--- config.mk ---
export PLATFORM = asap7
export DESIGN_NAME = lfsr_arbiter
export DESIGN_NICKNAME = d
export VERILOG_FILES = /design/src/rtl/lfsr_pkg.sv /design/src/rtl/lfsr_step.sv /design/src/rtl/lfsr_arbiter.sv
export SDC_FILE = /design/constraint.sdc
export NUM_CORES = 1
export LEC_CHECK = 0
export BUFFER_PORTS_ARGS = -buffer_cell BUFx2_ASAP7_75t_R
export CAP_MARGIN = 5
export CORE_MARGIN = 1
export CORE_UTILIZATION = 60
export CORNER = BC
export DETAILED_ROUTE_END_ITERATION = 8
export PLACE_DENSITY = 0.83
export SLEW_MARGIN = 20
export SYNTH_ARGS = -nofsm -noshare
export SYNTH_HDL_FRONTEND = slang
export SYNTH_SLANG_ARGS = --single-unit
--- constraint.sdc ---
# times in ps, capacitances in fF
create_clock -name clk_i -period 450 [get_ports clk_i]
set_input_delay 45 -clock clk_i [delete_from_list [all_inputs] [get_ports clk_i]]
set_output_delay 45 -clock clk_i [all_outputs]
set_load 0.5 [all_outputs]
--- src/rtl/lfsr_pkg.sv ---
// Shared types and constants for the LFSR random-source arbiter.
// Fibonacci LFSR taps, default seed and the reseed FSM states.
package lfsr_pkg;

  localparam int LFSR_W = 32;
  localparam logic [LFSR_W-1:0] LFSR_TAPS = 32'h088C_8892;
  localparam logic [LFSR_W-1:0] LFSR_SEED = 32'h00BD_5C5F;

  typedef enum logic [1:0] {
    ST_RUN,
    ST_LOAD,
    ST_WARMUP
  } arb_state_e;

  function automatic logic [LFSR_W-1:0] lfsr_next(
    input logic [LFSR_W-1:0] s
  );
    return {s[LFSR_W-2:0], ^(s & LFSR_TAPS)};
  endfunction

endpackage

--- src/rtl/lfsr_step.sv ---
// 32-bit Fibonacci LFSR register.
// Load takes priority over a step; otherwise the state holds.
module lfsr_step
  import lfsr_pkg::*;
#(
  parameter logic [LFSR_W-1:0] SEED = LFSR_SEED
) (
  input  logic              clk_i,
  input  logic              reset_ni,
  input  logic              en_i,
  input  logic              load_i,
  input  logic [LFSR_W-1:0] load_val_i,
  output logic [LFSR_W-1:0] state_o
);

  logic [LFSR_W-1:0] state_q;

  always_ff @(posedge clk_i or negedge reset_ni) begin
    if (!reset_ni) begin
      state_q <= SEED;
    end else if (load_i) begin
      state_q <= load_val_i;
    end else if (en_i) begin
      state_q <= lfsr_next(state_q);
    end
  end

  assign state_o = state_q;

endmodule

--- src/rtl/lfsr_arbiter.sv ---
// Round-robin arbiter sharing one LFSR among requesters.
// Also sequences reseeding: load, then a discard warm-up.
module lfsr_arbiter
  import lfsr_pkg::*;
#(
  parameter int                NUM_REQ       = 4,
  parameter logic [LFSR_W-1:0] SEED          = LFSR_SEED,
  parameter int                WARMUP_CYCLES = 32
) (
  input  logic               clk_i,
  input  logic               reset_ni,
  input  logic [NUM_REQ-1:0] req_i,
  output logic [NUM_REQ-1:0] gnt_o,
  output logic [LFSR_W-1:0]  rand_o,
  input  logic [LFSR_W-1:0]  seed_i,
  input  logic               seed_load_i,
  output logic               busy_o
);

  localparam int PTR_W = (NUM_REQ > 1) ? $clog2(NUM_REQ) : 1;
  localparam logic [PTR_W:0] N_LIM = (PTR_W+1)'(NUM_REQ);
  localparam logic [PTR_W-1:0] LAST = PTR_W'(NUM_REQ - 1);

  arb_state_e        state_q;
  logic [PTR_W-1:0]  ptr_q;
  logic [7:0]        cnt_q;
  logic [LFSR_W-1:0] seed_q;
  logic [LFSR_W-1:0] lfsr_s;
  logic [LFSR_W-1:0] load_val;

  logic [2*NUM_REQ-1:0] req_dbl;
  logic [NUM_REQ-1:0]   req_rot;
  logic [PTR_W-1:0]     off;
  logic [PTR_W:0]       idx_sum;
  logic [PTR_W-1:0]     win;
  logic [PTR_W-1:0]     ptr_n;
  logic [NUM_REQ-1:0]   gnt_d;
  logic                 any_req;
  logic                 grant;
  logic                 step;

  // Rotate so that bit 0 is the requester at ptr; lowest set bit wins.
  assign req_dbl = {req_i, req_i};
  assign req_rot = NUM_REQ'(req_dbl >> ptr_q);
  assign any_req = |req_i;

  always_comb begin
    off = '0;
    for (int i = NUM_REQ - 1; i >= 0; i--) begin
      if (req_rot[i]) off = PTR_W'(i);
    end
  end

  assign idx_sum = {1'b0, ptr_q} + {1'b0, off};
  assign win = (idx_sum >= N_LIM) ? PTR_W'(idx_sum - N_LIM)
                                  : PTR_W'(idx_sum);
  assign ptr_n = (win == LAST) ? '0 : win + PTR_W'(1);
  assign gnt_d = NUM_REQ'(1) << win;

  assign grant = (state_q == ST_RUN) && !seed_load_i && any_req;
  assign step  = grant ||
                 ((state_q == ST_WARMUP) && !seed_load_i);

  assign load_val = (seed_q == '0) ? SEED : seed_q;

  lfsr_step #(
    .SEED (SEED)
  ) u_lfsr (
    .clk_i      (clk_i),
    .reset_ni   (reset_ni),
    .en_i       (step),
    .load_i     (state_q == ST_LOAD),
    .load_val_i (load_val),
    .state_o    (lfsr_s)
  );

  always_ff @(posedge clk_i or negedge reset_ni) begin
    if (!reset_ni) begin
      state_q <= ST_RUN;
      ptr_q   <= '0;
      cnt_q   <= '0;
      seed_q  <= '0;
      gnt_o   <= '0;
      rand_o  <= '0;
      busy_o  <= 1'b0;
    end else begin
      gnt_o <= '0;
      unique case (state_q)
        ST_RUN: begin
          if (seed_load_i) begin
            seed_q  <= seed_i;
            state_q <= ST_LOAD;
            busy_o  <= 1'b1;
          end else if (any_req) begin
            gnt_o  <= gnt_d;
            rand_o <= lfsr_s;
            ptr_q  <= ptr_n;
          end
        end
        ST_LOAD: begin
          if (seed_load_i) begin
            seed_q <= seed_i;
          end else begin
            cnt_q   <= 8'(WARMUP_CYCLES - 1);
            state_q <= ST_WARMUP;
          end
        end
        ST_WARMUP: begin
          if (seed_load_i) begin
            seed_q  <= seed_i;
            state_q <= ST_LOAD;
          end else if (cnt_q == '0) begin
            state_q <= ST_RUN;
            busy_o  <= 1'b0;
          end else begin
            cnt_q <= cnt_q - 8'd1;
          end
        end
        default: begin
          state_q <= ST_RUN;
          busy_o  <= 1'b0;
        end
      endcase
    end
  end

endmodule
==> summary.txt, run 1 <==
outcome - finished clean
crit path kind - flop to flop
Total Die Area - 195 um2
Synth Instances - 570
Synth cell types - 34
Tot GR Track Use - 10.1%
drt wl/cell - 1.77 um
CP arrival - 327 ps
P&R area growth vs syn - 20.4%
Filler Cell Count - 660
GR Util M3 - 19.1%
RSZ-0062 raised after global routing - false
clock sink total - 113
Total Neg Setup Slack - 0 ps
fmax - 3660 MHz
I/O Buffers - 75
final core occ - 74.8%
Worst Slack Setup Final - 177 ps
chip width - 13.9 um
vias per cell - 6.77
largest net degree at the start of global routing - 71
share of the cycle needed by the critical path after routing - 60.7%
critical path cell sequence - BUFx3 -> OA21x2 -> NOR2x1 -> AO21x1
post-layout minimum cycle time - 273 ps
Pint - 956 uW
M2 Wirelength - 555 um
clock tree buffer depth - 2
synthesized area - 85.6 um2
M4 WL - 205 um
VDD IR-drop max - 5.07 mV
pwr dens - 13,200 mW/mm2
maximum net fanout on the critical path - 65
Final Hold Violating Endpoints - 0
GR peak layer - M2
Clock Power Share - 32.7%
Post-CTS Resized - 0
Pleak - 47.3 nW
M2 Use GR - 24.0%
DP HPWL - 1.09 mm
CTS Root Cell - BUFx4
Sw Share - 30.0%
num ports - 76
worst skew pair latency - 61 ps
row cnt - 43
final setup vio count - 0
Yosys reg bits - 113
htree depth - 4
final hold slack - 5.42 ps
Worst path max stage delay - 92 ps
Gate power share - 29.0%
async set or reset register ratio after synthesis - 100%
share of post-route cells with drive strength above 1 - 29.2%
vias in the first global route - 5,310
M3 WL - 732 um
M4 Use GR - 3.86%
Tightest Hold Check Type - input port to flop
crit start category - flop
predominant post-synthesis flop cell - DFFASRHQNx1
clock-pin slew on the worst setup and hold paths - 10 ps
number of remaining DRC errors - 0
sequential fraction of the synthesis area - 50.0%
Rel. slew slack - 24.3%
final slew viol count - 0
pre-CTS setup slack - 165 ps
nets - 809
GRT overflow - 0
Req. time, crit path - 504 ps
Switch Pwr - 410 uW
Iter 0 DRT Violations - 139
Setup Skew - 3.75 ps
CTS tree - done
first-pass GRT wire length - 2.53 mm
drt pass-1 iters - 5
Routed Antenna Nets - 0
final WL - 1.53 mm
initial core utilization - 62.1%
# diodes - 0
cts bufs inserted - 17
core area - 138 um2
Die Height - 13.9 um
Crit-path slowest cell - OA21x2
Routability Congestion - 0.562
worst-margin pin slew - 242 ps
Synth Area per Inst - 0.150 um2
routed via count - 5,862
Synth Warn # - 1
Reg power frac - 38.3%
total power - 1.37 mW
Crit. End Element - flop
max-cap violations - 0
-- worst paths after layout --
check | from | end | slack, ps | cells after the start
hold reg to reg | u_lfsr.state_o[31] | u_lfsr.state_o[31] | 41 | 1
setup reg to reg | state_q[0] | seed_q[2] | 177 | 4
hold / removal | seed_i[10] | seed_q[10] | 5 | 4
max in group asynchronous | reset_ni | seed_q[21] | 340 | 2
setup / recovery | state_q[0] | seed_q[2] | 177 | 4
min in group asynchronous | reset_ni | u_lfsr.state_o[31] | 17 | 1
-- cells in the mapped netlist, types with 3 or more instances --
master       number  share of area [%]
NOR2x1           39                4.0
OAI21x1          17                2.3
OAI22x1          15                2.6
NAND2x1          47                4.8
BUFx3             5               0.51
OR2x2             3               0.31
BUFx2            35                3.0
DFFASRHQNx1     113                 50
AO221x1          17                2.9
OA21x2           45                5.4
AOI21x1          29                3.9
AO32x1           10                1.4
AND3x1           11                1.1
OA211x2          10                1.4
AND4x1            9                1.1
AO21x1           42                4.3
AND2x2            8               0.82
XNOR2x2           9                1.7
INVx1            63                3.2
OR3x1            18                1.8
AO21x2            7               0.83
-- worst max-delay path, delay by kind of cell, from the launching register on --
family	cells	cell delay (ps)
simple gates	1	23
buf+inv	1	44
compound gates	2	113
flops	1	43
-- power by group through the flow --
stage / clock [mW] / combinational, mW / sequential [mW]
2_1_floorplan: 0 / 0.339 / 0.498
3_3_place_gp: 0 / 0.385 / 0.527
3_5_place_dp: 0 / 0.390 / 0.529
4_1_cts: 0.450 / 0.397 / 0.523
5_1_grt: 0.463 / 0.416 / 0.529
6_report: 0.447 / 0.396 / 0.523
-- final cells by class --
cell class	instances	area [um2]	share of cell area, %
Sequential cell	113	42.8	41.5
Timing Repair Buffer	111	8.28	8.03
Tie cell	113	4.94	4.79
Clock inverter	3	0.233	0.226
Inverter	64	2.81	2.73
Tap cell	86	2.51	2.43
Multi-Input combinational cell	350	36.7	35.6
Clock buffer	26	4.86	4.71
-- repair_timing --
item,in CTS,in global routing
hold endpoints to repair,31,0
hold buffers,31,0
setup buffers,0,0
-- per-stage QoR --
step	cell area [um2]	instances
2_1_floorplan	90.5	682
3_3_place_gp	95.8	806
3_5_place_dp	95.8	806
4_1_cts	103	866
5_1_grt	103	866
6_report	103	866
-- logic make-up after synthesis --
| group | synth area share [%] |
|---|---|
| AOI/OAI and AO/OA | 25.2 |
| xor gates and xnor gates | 2.06 |
| and+or+nand+nor | 15.5 |
| other | 0.0511 |
| DFF | 50.0 |
| buffers and inverters | 7.12 |
-- layer usage --
layer / vias up / share of wire (%)
M1: 2234 / -
M7: - / 0
M3: 424 / 48
M5: 0 / 2.7
M2: 3150 / 36
M4: 54 / 13
M6: 0 / 0
-- state kept, by name, summed over array words and instances (netlist names) --
register,count
rand_o,32
seed_q,32
u_lfsr.state_o,32
cnt_q,8
gnt_o,4
ptr_q,2
state_q,2
busy_o,1
-- layout by cell type (no fill, tap or decap), drive strengths merged, types with 2 or more instances in the layout --
cell and instances:
AND4 9, AOI21 29, OA211 10, INV 67
TIEHI 113, OAI22 15, OR3 19, AND5 2
OR2 4, XNOR2 9, OR4 2, AO21 49
OA21 45, AO221 17, AO32 10, AND3 11
BUF 137, XOR2 2, NOR3 2, OAI21 17
AND2 8, NAND2 47, DFFASRHQN 113, NOR2 40
No activity file was read; power rests on OpenSTA's default activity.
==> inputs of run 2 (changes only) <==
- CORE_UTILIZATION: 60 -> 59
- PLACE_DENSITY: 0.83 -> 0.82
- clock period: 450 -> 280 ps (I/O delays scaled with it)
==> summary.txt, run 2 (synthesized netlist as in run 1, its figures left out) <==
share of post-route cells with drive strength above 1 - 33.7% (+4.5 points)
final WL - 1.67 mm (+8.9%)
routed via count - 6,245 (+6.5%)
number of remaining DRC errors - 0 (unchanged)
crit path kind - flop to flop
nets - 859 (+6.2%)
Routability Congestion - 0.570 (+1.4%)
Layout Cells excl Fill - 921 (+6.4%)
clock tree buffer depth - 2 (unchanged)
RSZ-0062 raised after global routing - false
max-cap violations - 0 (unchanged)
Pleak - 50.5 nW (+6.7%)
total power - 2.26 mW (+65%)
I/O Buffers - 75 (unchanged)
Worst Slack Setup Final - 45.6 ps (-131 ps)
final slew viol count - 0 (unchanged)
vias per cell - 6.78 (+0.17%)
Post-CTS Setup Inserts - 0 (unchanged)
CTS tree - done
Tightest Hold Check Type - input port to flop
Post-CTS Resized - 0 (unchanged)
Iter 0 DRT Violations - 221 (+59%)
commonest non-fill, non-tap cells in the layout - BUFx2 (144), DFFASRHQNx1 (113), TIEHIx1 (113), INVx1 (63), NAND2x1 (47)
VDD IR-drop max - 5.66 mV (+12%)
Worst R2R Start - state_q[0]
pwr dens - 21,000 mW/mm2 (+58%)
Crit. End Element - flop
CP arrival - 280 ps (-47 ps)
# diodes - 0 (unchanged)
num ports - 76 (unchanged)
GR peak layer - M2
Clock Power Share - 33.5% (+0.8 points)
drt wl/cell - 1.81 um (+2.4%)
min-delay src - seed_i[0]
commonest non-fill, non-tap cell in the layout - BUFx2
htree depth - 4 (unchanged)
M2 Use GR - 25.0% (+0.99 points)
CTS Root Cell - BUFx4
first-pass GRT wire length - 2.74 mm (+8.1%)
drt pass-1 iters - 4 (-1)
Routed Antenna Nets - 0 (unchanged)
maximum net fanout on the critical path - 17 (-74%)
clock-pin slew on the worst setup and hold paths - 11 ps (about the same)
final core occ - 75.6% (+0.80 points)
Die Height - 14.0 um (+0.72%)
Gate power share - 29.5% (+0.5 points)
initial core utilization - 60.1% (-2.0 points)
final hold slack - 3.68 ps (-1.74 ps)
final instance area - 108 um2 (+4.4%)
M4 Use GR - 3.97% (+0.11 points)
cts bufs inserted - 17 (unchanged)
fmax - 4270 MHz (+17%)
area post-placement - 97.2 um2 (+1.5%)
hold buffers post-CTS - 68 (+120%)
post-layout minimum cycle time - 234 ps (-38.7 ps)
core area - 142 um2 (+3.3%)
worst skew pair latency - 61 ps (about the same)
GRT overflow - 0 (unchanged)
Pint - 1.57 mW (+64%)
Reg power frac - 37.0% (-1.3 points)
dpl cells - 821 (+1.9%)
crit start category - flop
pre-CTS setup slack - 51.7 ps (-113 ps)
final setup vio count - 0 (unchanged)
Total Die Area - 197 um2 (+1.5%)
Total Neg Setup Slack - 0 ps (unchanged)
GR Util M3 - 21.1% (+2.0 points)
Tot GR Track Use - 10.8% (+0.70 points)
worst-margin pin slew - 92.6 ps (-150 ps)
share of the cycle needed by the critical path after routing - 83.7% (+23 points)
vias in the first global route - 5,769 (+8.6%)
largest net degree at the start of global routing - 40 (-44%)
Rel. slew slack - 71.1% (+47 points)
Filler Cell Count - 661 (+0.15%)
outcome - finished clean
Switch Pwr - 690 uW (+68%)
DP HPWL - 1.16 mm (+6.8%)
Final Hold Violating Endpoints - 0 (unchanged)
chip width - 14.0 um (+0.72%)
Crit. Startpoint - state_q[0]
clock sink total - 113 (unchanged)
P&R area growth vs syn - 25.7%
Sw Share - 30.6% (+0.58 points)
Setup Skew - 3.50 ps (-0.253 ps)
row cnt - 44 (+2.3%)
Req. time, crit path - 326 ps (-178 ps)
## run 2: power groups by stage
stage | clock (mW) | combinational (mW) | sequential, mW
2_1_floorplan | 0 | 0.544 | 0.801
3_3_place_gp | 0 | 0.634 | 0.840
3_5_place_dp | 0 | 0.643 | 0.844
4_1_cts | 0.760 | 0.666 | 0.833
5_1_grt | 0.782 | 0.698 | 0.842
6_report | 0.756 | 0.665 | 0.835
## run 2: metal layers
metal  wire (um)  part of all wire [%]
M4           207                    12
M2           584                    35
M3           831                    50
M5            47                   2.8
M6             0                     0
M7             0                     0
## run 2: worst max-delay path, stage by stage (launching register included)
cell	delay [ps]
DFFASRHQNx1	69
INVx1	33
AND2x2	39
NOR2x2	39
AO21x1	26
OAI21x1	10
## run 2: final cells by class
type	count	area (um2)	share of cell area, %
timing repair buffer	161	12.3	11.5
inverter	64	2.81	2.61
tie	113	4.94	4.59
sequential	113	42.8	39.8
clock buffer	26	4.96	4.61
multi-input combinational	350	36.7	34.1
tap	88	2.57	2.38
clock inverter	6	0.496	0.461
## run 2: worst paths after layout
kind,cells past startpoint,slack (ps),endpoint
hold / removal,4,4,seed_q[0]
hold reg to reg,1,41,cnt_q[7]
max in group asynchronous,5,207,u_lfsr.state_o[14]
setup / recovery,5,46,u_lfsr.state_o[0]
min in group asynchronous,4,4,u_lfsr.state_o[3]
setup reg to reg,5,46,u_lfsr.state_o[0]
==> inputs of run 3 (changes only) <==
- clock period: 280 -> 230 ps (I/O delays scaled with it)
==> summary.txt, run 3 (synthesized netlist as in run 1, its figures left out) <==
RSZ-0062 raised after global routing - false
clock sink total - 113 (unchanged)
CTS Root Cell - BUFx4
worst skew pair latency - 62 ps (about the same)
final slew viol count - 0 (unchanged)
Total Die Area - 197 um2 (unchanged)
Pleak - 52.4 nW (+3.9%)
clock tree buffer depth - 2 (unchanged)
Filler Cell Count - 658 (-0.45%)
htree depth - 4 (unchanged)
final WL - 1.79 mm (+7.4%)
crit path kind - flop to flop
CTS tree - done
largest net degree at the start of global routing - 34 (-15%)
pwr dens - 25,000 mW/mm2 (+19%)
Die Height - 14.0 um (unchanged)
first-pass GRT wire length - 2.95 mm (+7.9%)
worst-margin pin slew - 77.5 ps (-15.1 ps)
total power - 2.77 mW (+23%)
Tot GR Track Use - 11.7% (+0.93 points)
Routability Congestion - 0.553 (-3.0%)
P&R area growth vs syn - 29.1%
routed via count - 6,493 (+4.0%)
num ports - 76 (unchanged)
clock-pin slew on the worst setup and hold paths - 10 ps (about the same)
Tightest Hold Check Type - input port to async pin
M3 WL - 933 um (+12%)
initial core utilization - 60.1% (unchanged)
crit start category - flop
outcome - finished clean
share of the cycle needed by the critical path after routing - 95.2% (+12 points)
DP HPWL - 1.19 mm (+2.1%)
Total Neg Setup Slack - 0 ps (unchanged)
drt pass-1 iters - 4 (unchanged)
Routed Antenna Nets - 0 (unchanged)
I/O Buffers - 75 (unchanged)
drt wl/cell - 1.87 um (+3.0%)
Iter 0 DRT Violations - 206 (-6.8%)
Final Hold Violating Endpoints - 0 (unchanged)
cts bufs inserted - 17 (unchanged)
Post-CTS Resized - 0 (unchanged)
vias per cell - 6.76 (-0.36%)
number of remaining DRC errors - 0 (unchanged)
row cnt - 44 (unchanged)
final setup vio count - 0 (unchanged)
CP arrival - 265 ps (-15 ps)
Rel. slew slack - 75.8% (+4.7 points)
VDD IR-drop max - 7.49 mV (+32%)
Req. time, crit path - 276 ps (-50 ps)
core area - 142 um2 (unchanged)
post-layout minimum cycle time - 219 ps (-15.4 ps)
GRT overflow - 0 (unchanged)
commonest non-fill, non-tap cells in the layout - BUFx2 (174), DFFASRHQNx1 (113), TIEHIx1 (113), INVx1 (63), NAND2x1 (47)
M4 WL - 224 um (+8.2%)
Setup Skew - 4.27 ps (+0.773 ps)
vias in the first global route - 6,132 (+6.3%)
chip width - 14.0 um (unchanged)
M2 Wirelength - 597 um (+2.2%)
fmax - 4570 MHz (+7.0%)
nets - 900 (+4.8%)
max-cap violations - 0 (unchanged)
Crit. End Element - flop
share of post-route cells with drive strength above 1 - 36.8% (+3.0 points)
commonest non-fill, non-tap cell in the layout - BUFx2
maximum net fanout on the critical path - 7 (-10)
# diodes - 0 (unchanged)
[run 3: where the power goes]
group	internal (mW)	total, mW	switching (mW)
Combinational	0.484	0.872	0.388
Clock	0.576	0.895	0.318
Sequential	0.852	1.00	0.149
[run 3: routing by layer]
layer / GRT usage (%) / part of all wire (%) / vias up
M7: 0 / 0 / -
M6: 0 / 0 / 0
M5: 3.08 / 2.2 / 0
M4: 3.72 / 12 / 62
M3: 24.4 / 52 / 498
M2: 26.2 / 33 / 3515
M1: - / - / 2418
[run 3: path summary, 6_finish.rpt]
| kind | start | to | slack, ps | depth (start not counted) |
|---|---|---|---|---|
| min in group clk_i | seed_load_i | busy_o | 7 | 4 |
| worst min register to register | cnt_q[7] | cnt_q[7] | 42 | 1 |
| worst min-delay path | reset_ni | u_lfsr.state_o[5] | 3 | 4 |
| worst max register to register | cnt_q[2] | cnt_q[6] | 11 | 6 |
| worst max-delay path | cnt_q[2] | cnt_q[6] | 11 | 6 |
| max in group asynchronous | reset_ni | u_lfsr.state_o[19] | 185 | 4 |
[run 3: worst max-delay path, cell delays in order (launching register included)]
cell and delay, ps:
DFFASRHQNx1 50, AND4x1 36, AND4x1 33, AO21x1 21, AO21x1 29, OA21x2 23
AO21x1 11
[run 3: timing repair]
item | 4_1_cts | 5_1_grt
setup buffers | 0 | 0
hold buffers | 98 | 0
hold endpoints to repair | 56 | 0
[run 3: metrics by stage]
step / hold slack [ps] / util, % / cells / cell area, um2 / worst slack [ps]
6_report: 3.44 / 77.6 / 961 / 111 / 11.0
5_1_grt: 2.63 / 77.6 / 961 / 111 / 6.16
4_1_cts: 3.21 / 77.6 / 961 / 111 / 12.4
3_5_place_dp: 37.8 / 68.9 / 832 / 98.2 / 16.1
3_3_place_gp: 37.7 / 68.9 / 832 / 98.2 / 18.8
2_1_floorplan: -2.79 / - / 682 / 90.5 / 16.3
[run 3: layout make-up]
type                       count  area, um2  area share [%]
sequential                   113       42.8            38.7
multi-input combinational    350       36.7            33.2
timing repair buffer         202       15.5            14.0
tie                          113       4.94            4.47
clock buffer                  24       4.67            4.22
inverter                      64       2.81            2.55
tap                           88       2.57            2.32
clock inverter                 7      0.554           0.501
